==> config.mk <==
export PLATFORM = asap7
export DESIGN_NAME = rvsteel_mailbox
export DESIGN_NICKNAME = d
export VERILOG_FILES = /design/src/rtl/rvsteel_mailbox.sv
export SDC_FILE = /design/constraint.sdc
export NUM_CORES = 1
export LEC_CHECK = 0
export ABC_AREA = 1
export BUFFER_PORTS_ARGS = -buffer_cell BUFx3_ASAP7_75t_R
export CORE_MARGIN = 1.5
export CORE_UTILIZATION = 40
export CORNER = BC
export DETAILED_ROUTE_END_ITERATION = 8
export PLACE_DENSITY = 0.65
export REMOVE_ABC_BUFFERS = 1
export SLEW_MARGIN = 0
export SYNTH_ARGS = -nofsm -noshare
export SYNTH_HDL_FRONTEND = slang
export SYNTH_SLANG_ARGS = --single-unit
==> constraint.sdc <==
# times in ps, capacitances in fF
create_clock -name clock -period 270 [get_ports clock]
set_input_delay 54 -clock clock [delete_from_list [all_inputs] [get_ports clock]]
set_output_delay 54 -clock clock [all_outputs]
set_load 10 [all_outputs]
==> src/rtl/rvsteel_mailbox.sv <==
// Memory-mapped mailbox: a CPU-to-peer TX FIFO and a peer-to-CPU RX FIFO,
// with status, sticky error flags and a level interrupt.
module rvsteel_mailbox #(
  parameter int unsigned DEPTH = 8
) (
  input  logic        clock,
  input  logic        reset,
  input  logic [31:0] rw_address,
  output logic [31:0] read_data,
  input  logic        read_request,
  output logic        read_response,
  input  logic [31:0] write_data,
  input  logic [3:0]  write_strobe,
  input  logic        write_request,
  output logic        write_response,
  output logic [31:0] tx_data,
  output logic        tx_valid,
  input  logic        tx_ready,
  input  logic [31:0] rx_data,
  input  logic        rx_valid,
  output logic        rx_ready,
  output logic        irq
);

  localparam int unsigned PTR_W = $clog2(DEPTH);
  localparam int unsigned CNT_W = PTR_W + 1;

  localparam logic [1:0] REG_TXDATA = 2'd0;
  localparam logic [1:0] REG_RXDATA = 2'd1;
  localparam logic [1:0] REG_STATUS = 2'd2;
  localparam logic [1:0] REG_IRQ_EN = 2'd3;

  logic [31:0]      tx_mem [DEPTH];
  logic [31:0]      rx_mem [DEPTH];
  logic [PTR_W-1:0] tx_wr_ptr, tx_rd_ptr, rx_wr_ptr, rx_rd_ptr;
  logic [CNT_W-1:0] tx_count, rx_count;
  logic             tx_overflow, rx_underflow;
  logic [1:0]       irq_en;

  logic [1:0]  offset;
  logic        tx_full, tx_empty, rx_full, rx_empty;
  logic        tx_write, tx_push, tx_pop, tx_overflow_set;
  logic        rx_read, rx_push, rx_pop, rx_underflow_set;
  logic        status_write, irq_en_write;
  logic [31:0] write_masked;
  logic [31:0] status_word;
  logic [31:0] read_data_c;
  logic        unused_address_bits;

  assign offset              = rw_address[3:2];
  assign unused_address_bits = ^{rw_address[31:4], rw_address[1:0]};

  // Full/empty come only from the registered counts.
  assign tx_full  = (tx_count == CNT_W'(DEPTH));
  assign tx_empty = (tx_count == '0);
  assign rx_full  = (rx_count == CNT_W'(DEPTH));
  assign rx_empty = (rx_count == '0);

  assign tx_valid = !tx_empty;
  assign tx_data  = tx_mem[tx_rd_ptr];
  assign rx_ready = !rx_full;

  assign write_masked = write_data & {{8{write_strobe[3]}}, {8{write_strobe[2]}},
                                      {8{write_strobe[1]}}, {8{write_strobe[0]}}};

  assign tx_write         = write_request && (offset == REG_TXDATA) && (write_strobe != 4'b0000);
  assign tx_push          = tx_write && !tx_full;
  assign tx_overflow_set  = tx_write && tx_full;
  assign tx_pop           = tx_valid && tx_ready;

  assign rx_read          = read_request && (offset == REG_RXDATA);
  assign rx_pop           = rx_read && !rx_empty;
  assign rx_underflow_set = rx_read && rx_empty;
  assign rx_push          = rx_valid && rx_ready;

  assign status_write = write_request && (offset == REG_STATUS) && write_strobe[0];
  assign irq_en_write = write_request && (offset == REG_IRQ_EN) && write_strobe[0];

  assign status_word = {8'b0, 8'(rx_count), 8'(tx_count), 2'b00,
                        rx_underflow, tx_overflow, rx_empty, rx_full, tx_empty, tx_full};

  always_comb begin
    read_data_c = '0;
    case (offset)
      REG_RXDATA: read_data_c = rx_empty ? 32'h0 : rx_mem[rx_rd_ptr];
      REG_STATUS: read_data_c = status_word;
      REG_IRQ_EN: read_data_c = {30'b0, irq_en};
      default:    read_data_c = '0;
    endcase
  end

  // FIFO storage is intentionally left out of reset.
  always_ff @(posedge clock) begin
    if (tx_push) tx_mem[tx_wr_ptr] <= write_masked;
    if (rx_push) rx_mem[rx_wr_ptr] <= rx_data;
  end

  always_ff @(posedge clock) begin
    if (reset) begin
      tx_wr_ptr      <= '0;
      tx_rd_ptr      <= '0;
      rx_wr_ptr      <= '0;
      rx_rd_ptr      <= '0;
      tx_count       <= '0;
      rx_count       <= '0;
      tx_overflow    <= 1'b0;
      rx_underflow   <= 1'b0;
      irq_en         <= 2'b00;
      read_data      <= '0;
      read_response  <= 1'b0;
      write_response <= 1'b0;
      irq            <= 1'b0;
    end else begin
      if (tx_push) tx_wr_ptr <= tx_wr_ptr + PTR_W'(1);
      if (tx_pop)  tx_rd_ptr <= tx_rd_ptr + PTR_W'(1);
      if (rx_push) rx_wr_ptr <= rx_wr_ptr + PTR_W'(1);
      if (rx_pop)  rx_rd_ptr <= rx_rd_ptr + PTR_W'(1);
      tx_count <= tx_count + CNT_W'(tx_push) - CNT_W'(tx_pop);
      rx_count <= rx_count + CNT_W'(rx_push) - CNT_W'(rx_pop);

      // Sticky flags: a same-cycle set beats a write-1-to-clear.
      tx_overflow  <= tx_overflow_set  || (tx_overflow  && !(status_write && write_data[4]));
      rx_underflow <= rx_underflow_set || (rx_underflow && !(status_write && write_data[5]));

      if (irq_en_write) irq_en <= write_data[1:0];
      if (read_request) read_data <= read_data_c;
      read_response  <= read_request;
      write_response <= write_request;
      irq <= (irq_en[0] && !rx_empty) || (irq_en[1] && tx_empty);
    end
  end

endmodule

==> metrics.md, run 1 <==
| Metric | Value |
|---|---|
| Vias/cell | `8.11` |
| Tmin final | `316 ps` |
| Placer Congestion | `around 0.55` |
| Worst-Margin Slew | `between 100 and 150 ps` |
| Top_reg_cell synth | `DFFHQNx1` |
| Count of final setup violators | `32` |
| Endpoints failing hold | `0` |
| M2 Wirelength | `3390 microns` |
| Syn-to-layout area delta | `8.89%` |
| Top post-synthesis cells by area | `DFFHQNx1, AO21x1, OAI21x1, NAND2x1, OA21x2` |
| Switching share of power | `31.1%` |
| HP Class | `in2reg` |
| Clock power share | `a little under a quarter` |
| Area share of the largest cell type after synthesis | `43.6%` |
| Leak pwr | `279 nW` |
| Net count, final | `3142` |
| Clock Latency Late Sink | `between 80 and 90 ps` |
| Crit share post-route | `117%` |
| CTS Buffer Depth | `3` |
| GRT Util Overall | `9.05%` |
| Req. time, crit path | `216 ps` |
| Initial Utilization | `40.4%` |
| Critical Path AT | `262 ps` |
| Share of layout cells above drive strength 1 | `22.1%` |
| Core area | `about 960 sq um` |
| First-pass GRT wire length | `13600 microns` |
| Most common cell after layout, fill and taps aside | `AO21x1` |
| Setup slack after layout | `-46.3 ps` |
| Largest net degree at the start of global routing | `65` |
| Unique masters post-synth | `28` |
| Post-Synthesis Cells | `2949` |
| Internal Power | `7.51 mW` |
| Status | `finished, violations left` |
| Pins Over Slew Limit | `0` |
| 1st-pass router iterations | `4` |
| VDD IR max | `8.52 mV` |
| Ys Warns | `1` |
| Critical-path cell list | `BUFx6f > INVx6 > BUFx6f > AO21x1 > AO21x1 > AO21x1 > NAND2x1 > BUFx6f` |
| CTS tree | `done` |
| Io pins | `175` |
| Flop and latch count out of synthesis | `just under 600` |
| Post-synthesis cell area | `386 sq um` |
| DR WL/cell | `2.73 microns` |
| Slew headroom | `between 50% and 60%` |
| Via count | `27111` |
| Critical path launch point type | `flip-flop` |
| PwrDens | `25900 nW/um^2` |
| Vias in the first global route | `25006` |
| Failing checks | `negative setup slack` |
| Post-synthesis sequential area ratio | `43.6%` |
| CP max stage delay | `47 ps` |
| Syn Area/Cell | `0.131 sq um` |
| Antenna Cells | `0` |
| Pwr Total | `around 11 mW` |
| Maxcap violations | `0` |
| Clock Sinks | `577` |
| Critical path class | `reg2out` |
| Sequential power share | `43.0%` |
| Crit Path Max Fanout | `7` |
| M3 WL | `between 4000 and 5000 microns` |
| CTS HTree Levels | `1` |
| Synth area leader | `DFFHQNx1` |
| Commonest cells after routing, fill and taps aside | `AO21x1, DFFHQNx1, NAND2x1` |
| DP Area | `between 300 and 400 sq um` |
| Inserted Clock Buffers | `30` |
| Post-Place Cells | `3225` |
| Layout Cells excl Fill | `3342` |
| Row Count | `around 110` |
| Die area | `around 1200 sq um` |
| Die Span Y | `34.1 microns` |
| GRT Residual Overflow | `0` |
| Final wirelength | `9110 microns` |
| Residual DRC | `0` |
| Post-DP HPWL | `5560 microns` |
| Setup Skew | `roughly 11 ps` |
| Delay-heaviest family, CP | `buffers and inverters` |
| Chip Width | `34.1 microns` |
| Sw power | `3.38 mW` |
| Setup crit end kind | `output port` |
| Async S/R FF share, synth | `0%` |
| Post-route ant nets | `0` |
| Finished layout cell area | `420 sq um` |
| Worst Path Buf+Inv | `4` |
| RSZ-0062 raised after global routing | `true` |
| Combinational power share | `about 34%` |
| Critical-path top delay cell | `DFFHQNx2` |
| Reg clk slew, reported paths | `17 ps` |
| CTS root buf | `BUFx8` |
| Port-buffer cells | `144` |
| M4 routed WL | `901 microns` |
| Drt initial violations | `542` |
| Top achievable clock speed | `3160 MHz` |
==> worst min-delay path, delay by kind of cell <==
family	cells	cell delay, ps
buffers and inverters	2	24
and+or+nand+nor	1	15
==> final cells by class <==
class	count	area [sq um]
inverter	117	5.34
timing repair inverter	1	0.117
clock buffer	50	13.0
multi-input combinational	2007	193
clock inverter	4	0.379
sequential	577	168
timing repair buffer	300	32.1
fill	4371	535
tap	286	8.34
==> layer usage <==
metal	GRT usage, %	part of all wire, %	up-vias
M1	-	-	10223
M2	20.9	37	15229
M3	19.8	51	1534
M4	1.78	9.9	123
M5	1.05	1.9	2
M6	0	0	0
M7	0	0	-
==> synth_stat cells (2+ instances only) <==
| library cell | number |
|---|---|
| NAND2x1 | 375 |
| NAND3x1 | 3 |
| OA21x2 | 275 |
| BUFx4f | 6 |
| FAx1 | 2 |
| BUFx5 | 3 |
| NOR2x2 | 3 |
| DFFHQNx1 | 577 |
| BUFx6f | 11 |
| OAI21x1 | 298 |
| AOI21x1 | 89 |
| OA211x2 | 4 |
| NOR2x1 | 48 |
| AO21x1 | 837 |
| AND2x2 | 15 |
| AND3x1 | 40 |
| BUFx2 | 188 |
| XNOR2x2 | 3 |
| NAND2x2 | 9 |
| NOR3x1 | 2 |
| INVx1 | 115 |
| BUFx3 | 40 |
==> state kept, by name, indices dropped and copies added, names as in the netlist, 2 cells and up, named ones only <==
signal and cells:
rx_rd_ptr 3, read_data 32, tx_count 4, tx_mem 256, rx_wr_ptr 3, tx_rd_ptr 3, rx_mem 256, irq_en 2
rx_count 4, tx_wr_ptr 3
==> power groups by stage <==
| stage | sequential, mW | clock (mW) | combinational (mW) |
|---|---|---|---|
| floorplan | 4.84 | 0 | 2.93 |
| global placement | 4.80 | 0 | 3.45 |
| detailed placement | 4.81 | 0 | 3.49 |
| CTS | 4.69 | 2.53 | 3.64 |
| global route | 4.72 | 2.61 | 3.84 |
| finish | 4.69 | 2.51 | 3.70 |
==> metrics by stage <==
step                      setup slack (ps)  setup TNS [ps]  utilization [%]  hold WS [ps]
after floorplan                       -592          -75104                -          41.0
after global placement                21.0               0             41.7          42.0
after detailed placement              21.2               0             41.7          42.6
after CTS                            -44.2           -1326             43.7         0.101
after global routing                 -54.5           -1634             44.0         0.691
final                                -46.3           -1322             44.0          1.82
==> worst paths after layout <==
path / startpoint / endpoint / slack [ps] / cells after the start
worst max-delay path: flip-flop / tx_data[6] / -46 / 8
worst min-delay path: write_request / write_response$_SDFF_PP0_ / 2 / 3
worst max register to register: tx_count[0]$_SDFF_PP0_ / tx_mem[0][18]$_DFFE_PP_ / 18 / 8
worst min register to register: rx_rd_ptr[0]$_SDFFE_PP0P_ / flip-flop / 41 / 2
==> repair_timing <==
item / 4_1_cts / 5_1_grt
endpoints found under the setup margin: 32 / 32
hold endpoints to repair: 243 / 0
pin swaps: 3 / 31
setup buffers: 0 / 1
hold buffers: 48 / 0
gates cloned: 2 / 12
resized for setup: 83 / 34
==> logic make-up after synthesis <==
group,count (synthesis),synth area share [%]
adder cells (fa/ha/maj),2,0.106
buffers and inverters,365,6.48
AND/OR/NAND/NOR,497,11.6
flip-flops,577,43.6
AO/OA/AOI/OAI,1504,38.1
XOR/XNOR,4,0.166
No activity file was read; power rests on OpenSTA's default activity.
==> run 2, diff against run 1 <==
Settings changed: CORE_UTILIZATION 40 to 50, PLACE_DENSITY 0.65 to 0.77.
==> metrics.md, run 2 (same netlist as run 1, synthesis figures left out) <==
| Metric | Value |
|---|---|
| Status | `finished, violations left` |
| Largest net degree at the start of global routing | `99 (+52%)` |
| Row Count | `102 (-11%)` |
| Chip Width | `30.8 microns (-9.6%)` |
| DR WL/cell | `2.64 microns (-3.2%)` |
| Share of layout cells above drive strength 1 | `22.1% (+0.029 points)` |
| CTS HTree Levels | `1 (unchanged)` |
| Count of final setup violators | `49 (+53%)` |
| Vias/cell | `8.21 (+1.2%)` |
| Critical Path AT | `261 ps (about the same)` |
| First-pass GRT wire length | `13300 microns (-2.3%)` |
| Leak pwr | `280 nW (+0.16%)` |
| Crit share post-route | `117% (-0.50 points)` |
| Residual DRC | `0 (unchanged)` |
| Most common cell after layout, fill and taps aside | `AO21x1` |
| Clock Latency Late Sink | `80 ps (about the same)` |
| Syn-to-layout area delta | `8.46%` |
| Core area | `764 sq um (-20%)` |
| Io pins | `175 (unchanged)` |
| Antenna Cells | `0 (unchanged)` |
| Finished layout cell area | `419 sq um (-0.39%)` |
| CTS Buffer Depth | `3 (unchanged)` |
| Via count | `27164 (+0.20%)` |
| Vias in the first global route | `24894 (-0.45%)` |
| Final wirelength | `8720 microns (-4.2%)` |
| Req. time, crit path | `216 ps (about the same)` |
| Maxcap violations | `0 (unchanged)` |
| Tmin final | `315 ps (-1.35 ps)` |
| Clock Sinks | `577 (unchanged)` |
| Setup TNS | `-1420 ps (-98.0 ps)` |
| Inserted Clock Buffers | `29 (-3.3%)` |
| Net count, final | `3140 (-0.064%)` |
| Placer Congestion | `0.557 (+0.91%)` |
| Critical path launch point type | `flip-flop` |
| Post-Place Cells | `3194 (-0.96%)` |
| Critical path class | `reg2out` |
| Critical path's most frequent cell | `AO21x1` |
| Failing checks | `negative setup slack` |
| Endpoints failing hold | `0 (unchanged)` |
| Pins Over Slew Limit | `0 (unchanged)` |
| CTS root buf | `BUFx8` |
| Registers with the most flip-flops | `rx_mem (256), tx_mem (256), read_data (32)` |
| Post-route ant nets | `0 (unchanged)` |
| 1st-pass router iterations | `4 (unchanged)` |
| Reg clk slew, reported paths | `21 ps (+4 ps)` |
| Critical-path top delay cell | `DFFHQNx2` |
| RSZ-0062 raised after global routing | `true` |
| Slew headroom | `11.3% (-43 points)` |
| Critical-path cell list | `BUFx6f > INVx5 > BUFx12f > AO21x1 > AO21x1 > AO21x1 > NAND2x1 > BUFx3` |
| Port-buffer cells | `144 (unchanged)` |
| DP Area | `397 sq um (-0.18%)` |
| Die area | `948 sq um (-18%)` |
| CP max stage delay | `42 ps (-5 ps)` |
| Setup slack after layout | `-44.9 ps (+1.35 ps)` |
| Setup Skew | `9.35 ps (-1.59 ps)` |
| Crit Path Max Fanout | `18 (+11)` |
| WHS | `1.10 ps (-0.725 ps)` |
| Commonest cells after routing, fill and taps aside | `AO21x1, DFFHQNx1, NAND2x1` |
| Fillers | `3593 (-18%)` |
| R2R setup slack | `-20 ps (-38 ps)` |
| CTS tree | `done` |
| Post-DP HPWL | `5290 microns (-4.9%)` |
| HP Class | `in2reg` |
| Initial Utilization | `50.5% (+10 points)` |
| GRT Residual Overflow | `0 (unchanged)` |
| GRT Util Overall | `10.6% (+1.5 points)` |
| Layout Cells excl Fill | `3308 (-1.0%)` |
| Setup crit end kind | `output port` |
| Top achievable clock speed | `3180 MHz (+0.43%)` |
| Drt initial violations | `594 (+9.6%)` |
| PwrDens | `25700 nW/um^2 (-0.79%)` |
| Worst-Margin Slew | `284 ps (+139 ps)` |
| Die Span Y | `30.8 microns (-9.6%)` |
| VDD IR max | `10.4 mV (+22%)` |
## run 2: cell types whose count changed in the layout (fill, tap and decap cells not counted), moves of 2 or more
| cell | delta |
|---|---|
| INVx3 | +5 |
| BUFx2 | -7 |
| BUFx6f | -15 |
| INVx6 | -3 |
| BUFx10 | -2 |
| BUFx24 | +3 |
| BUFx12f | +2 |
| BUFx12 | -4 |
| BUFx4f | +2 |
| BUFx16f | -2 |
| DFFHQNx1 | -3 |
| DFFHQNx2 | +3 |
| BUFx3 | +16 |
## run 2: report_power, final
group	switching [mW]	total, mW	leakage [nW]	internal, mW
Sequential	0.383	4.69	79.8	4.31
Clock	1.14	2.38	12.1	1.24
Combinational	1.85	3.69	188	1.84
Total	3.37	10.8	280	7.39
## run 2: critical path: cells and delay by family (launching register included)
kind / cells / cell delay (ps)
AO/OA/AOI/OAI: 3 / 52
flip-flops: 1 / 42
buffers and inverters: 4 / 69
AND/OR/NAND/NOR: 1 / 12
## run 2: per-layer routing
layer  track usage [%]  up-vias  routed length, microns
M1                   -    10217                       -
M2                24.4    15081                    3050
M3                22.9     1727                    4440
M4                2.29      137                    1060
M5                1.36        2                     177
M6                   0        0                       4
M7                   0        -                       0
## run 2: repair_timing
| action | in CTS | in global routing |
|---|---|---|
| setup endpoints to repair | 32 | 81 |
| hold buffers | 38 | 2 |
| pin swaps | 5 | 8 |
| gates cloned | 11 | 6 |
| endpoints found under the hold margin | 249 | 2 |
| setup buffers | 4 | 2 |
| resized for setup | 90 | 22 |
## run 2: layout make-up
cell class | instances | area [sq um] | share of cell area [%]
clock buffer | 44 | 11.7 | 2.80
clock inverter | 7 | 0.889 | 0.212
inverter | 117 | 5.28 | 1.26
multi-input combinational | 2007 | 193 | 46.1
sequential | 577 | 168 | 40.2
tap | 256 | 7.46 | 1.78
timing repair buffer | 299 | 32.2 | 7.69
timing repair inverter | 1 | 0.0729 | 0.0174
## run 2: path summary, 6_finish.rpt
check	from	endpoint	depth (start not counted)
worst max register to register	flip-flop	read_data[27]$_SDFFE_PP0P_	6
worst min-delay path	rx_data[26]	rx_mem[5][26]$_DFFE_PP_	3
worst min register to register	tx_rd_ptr[2]$_SDFFE_PP0P_	tx_rd_ptr[2]$_SDFFE_PP0P_	2
worst max-delay path	flip-flop	tx_data[3]	8
## run 2: per-stage QoR
step | total power, mW | worst slack [ps] | util, %
final | 10.8 | -44.9 | 54.8
after global routing | 11.0 | -53.2 | 54.8
after CTS | 10.7 | -43.1 | 54.6
after detailed placement | 8.27 | 10.6 | 52.0
after global placement | 8.22 | 12.2 | 52.0
after floorplan | 7.77 | -592 | -
==> run 3, diff against run 2 <==
Settings changed: CORE_UTILIZATION 50 to 61, PLACE_DENSITY 0.77 to 0.89.
==> metrics.md, run 3 (same netlist as run 1, synthesis figures left out) <==
| Metric | Value |
|---|---|
| Slew headroom | `58.9% (+48 points)` |
| Commonest cells after routing, fill and taps aside | `AO21x1, DFFHQNx1, NAND2x1` |
| R2R cell count | `8 (+2)` |
| First-pass GRT wire length | `13300 microns (-0.47%)` |
| 1st-pass router iterations | `4 (unchanged)` |
| Critical path class | `reg2out` |
| Clock Sinks | `577 (unchanged)` |
| Post-DP HPWL | `5280 microns (-0.18%)` |
| Residual DRC | `0 (unchanged)` |
| Most common cell after layout, fill and taps aside | `AO21x1` |
| Clock Latency Late Sink | `78 ps (about the same)` |
| FF-to-FF Start | `tx_count[0]$_SDFF_PP0_` |
| Inserted Clock Buffers | `29 (unchanged)` |
| Layout Cells excl Fill | `3291 (-0.51%)` |
| CTS HTree Levels | `1 (unchanged)` |
| Setup Skew | `8.55 ps (-0.802 ps)` |
| Req. time, crit path | `216 ps (about the same)` |
| Post-Place Cells | `3174 (-0.63%)` |
| Reg clk slew, reported paths | `17 ps (-5 ps)` |
| M4 routed WL | `1220 microns (+15%)` |
| M3 WL | `4470 microns (+0.81%)` |
| Die area | `793 sq um (-16%)` |
| DR WL/cell | `2.63 microns (-0.43%)` |
| Io pins | `175 (unchanged)` |
| Final wirelength | `8640 microns (-0.94%)` |
| Net count, final | `3146 (+0.19%)` |
| GRT Residual Overflow | `0 (unchanged)` |
| VDD IR max | `9.86 mV (-5.3%)` |
| WHS Endpoint | `rx_mem[7][14]$_DFFE_PP_` |
| Status | `finished, violations left` |
| Hold Path Depth | `3 (unchanged)` |
| Syn-to-layout area delta | `9.07%` |
| Via count | `27703 (+2.0%)` |
| Vias in the first global route | `25298 (+1.6%)` |
| Chip Width | `28.2 microns (-8.5%)` |
| HP Class | `in2reg` |
| Placer Congestion | `0.568 (+2.0%)` |
| Setup slack after layout | `-48.7 ps (-3.74 ps)` |
| Core area | `624 sq um (-18%)` |
| Crit share post-route | `118% (+1.4 points)` |
| Critical Path AT | `265 ps (+4 ps)` |
| CTS root buf | `BUFx8` |
| Die Span Y | `28.2 microns (-8.5%)` |
| Maxcap violations | `0 (unchanged)` |
| GRT Util Overall | `12.6% (+2.0 points)` |
| Finished layout cell area | `421 sq um (+0.55%)` |
| Failing checks | `negative setup slack` |
| Leak pwr | `285 nW (+1.7%)` |
| R2R setup slack | `17 ps (+36 ps)` |
| Pins Over Slew Limit | `0 (unchanged)` |
| M2 Wirelength | `2720 microns (-11%)` |
| CTS tree | `done` |
| Count of final setup violators | `32 (-35%)` |
| Largest net degree at the start of global routing | `65 (-34%)` |
| Post-route ant nets | `0 (unchanged)` |
| PwrDens | `26000 nW/um^2 (+1.2%)` |
| Critical path launch point type | `flip-flop` |
| CTS Buffer Depth | `3 (unchanged)` |
| Antenna Cells | `0 (unchanged)` |
| Setup crit end kind | `output port` |
| Vias/cell | `8.42 (+2.5%)` |
| Fillers | `2737 (-24%)` |
| FF-to-FF End | `tx_mem[6][23]$_DFFE_PP_` |
| Tmin final | `319 ps (+3.73 ps)` |
| Endpoints failing hold | `0 (unchanged)` |
| Drt initial violations | `722 (+22%)` |
| RSZ-0062 raised after global routing | `true` |
| Registers with the most flip-flops | `rx_mem (256), tx_mem (256), read_data (32)` |
| Row Count | `92 (-9.8%)` |
| Pwr Total | `11.0 mW (+1.8%)` |
| Top achievable clock speed | `3140 MHz (-1.2%)` |
| Hold Path Origin | `rx_data[14]` |
| Crit Path Max Fanout | `10 (-8)` |
| Worst-Margin Slew | `132 ps (-152 ps)` |
| Initial Utilization | `61.9% (+11 points)` |
| DP Area | `397 sq um (-0.15%)` |
| Port-buffer cells | `144 (unchanged)` |
| Share of layout cells above drive strength 1 | `22.3% (+0.14 points)` |
run 3: cell types whose count changed in the layout (fill, tap and decap cells not counted), moves of 2 or more:
cell,before,now
BUFx3,170,167
BUFx12f,11,13
BUFx4f,13,9
DFFHQNx1,571,573
INVx8,1,3
DFFHQNx2,5,3
BUFx6f,64,73
BUFx4,3,1
BUFx16f,26,30
INVx3,8,3
run 3: worst max-delay path, stage by stage (launching register included):
cell	delay (ps)
DFFHQNx2	49
BUFx12f	19
INVx8	10
BUFx12f	16
AO21x1	16
AO21x1	16
AO21x1	17
NAND2x1	15
BUFx6f	20
run 3: area by class of cell:
cell class	count	area [sq um]	area share, %
multi-input cells	2007	193	45.8
flip-flops and latches	577	168	40.0
repair buffers	304	34.1	8.09
clock buffers	47	12.7	3.00
well taps	231	6.74	1.60
inverters	117	5.31	1.26
clock inverters	6	0.933	0.222
repair inverters	2	0.248	0.0589
run 3: worst max path at each step:
stage / from / end / slack, ps / cells after the start
finish: flip-flop / tx_data[4] / -49 / 8
global route: flip-flop / tx_data[1] / -55 / 8
CTS: flip-flop / tx_data[1] / -43 / 7
detailed placement: write_strobe[2] / tx_count[1]$_SDFF_PP0_ / 16 / 9
global placement: write_strobe[2] / tx_count[1]$_SDFF_PP0_ / 17 / 9
floorplan: flip-flop / read_data[3]$_SDFFE_PP0P_ / -592 / 6
run 3: stage by stage:
stage | hold WS (ps) | TNS, ps | worst slack, ps | util, %
2_1_floorplan | 41.0 | -75104 | -592 | -
3_3_place_gp | 42.1 | 0 | 16.8 | 63.6
3_5_place_dp | 42.5 | 0 | 16.1 | 63.6
4_1_cts | 0.326 | -1274 | -43.0 | 67.2
5_1_grt | 1.09 | -1637 | -54.7 | 67.5
6_report | 3.94 | -1415 | -48.7 | 67.5
run 3: report_power, final:
group / total, mW / internal [mW] / leakage, nW / switching (mW)
sequential: 4.70 / 4.31 / 79.7 / 0.392
clock: 2.50 / 1.35 / 13.1 / 1.16
combinational: 3.75 / 1.87 / 192 / 1.88
run 3: per-layer routing:
layer  part of all wire, %  GRT usage (%)  up-vias
M1                       -              -    10231
M4                      14           2.44      196
M3                      52           27.8     2205
M6                   0.035              0        0
M5                     2.6           1.97        2
M7                       0              0        -
M2                      32           28.7    15069
run 3: what timing repair did:
item / CTS / global route
gates cloned: 14 / 6
gates resized for setup: 114 / 17
setup buffers: 4 / 0
endpoints found under the hold margin: 241 / 1
endpoints found under the setup margin: 32 / 33
pin swaps: 24 / 26
hold buffers: 39 / 1
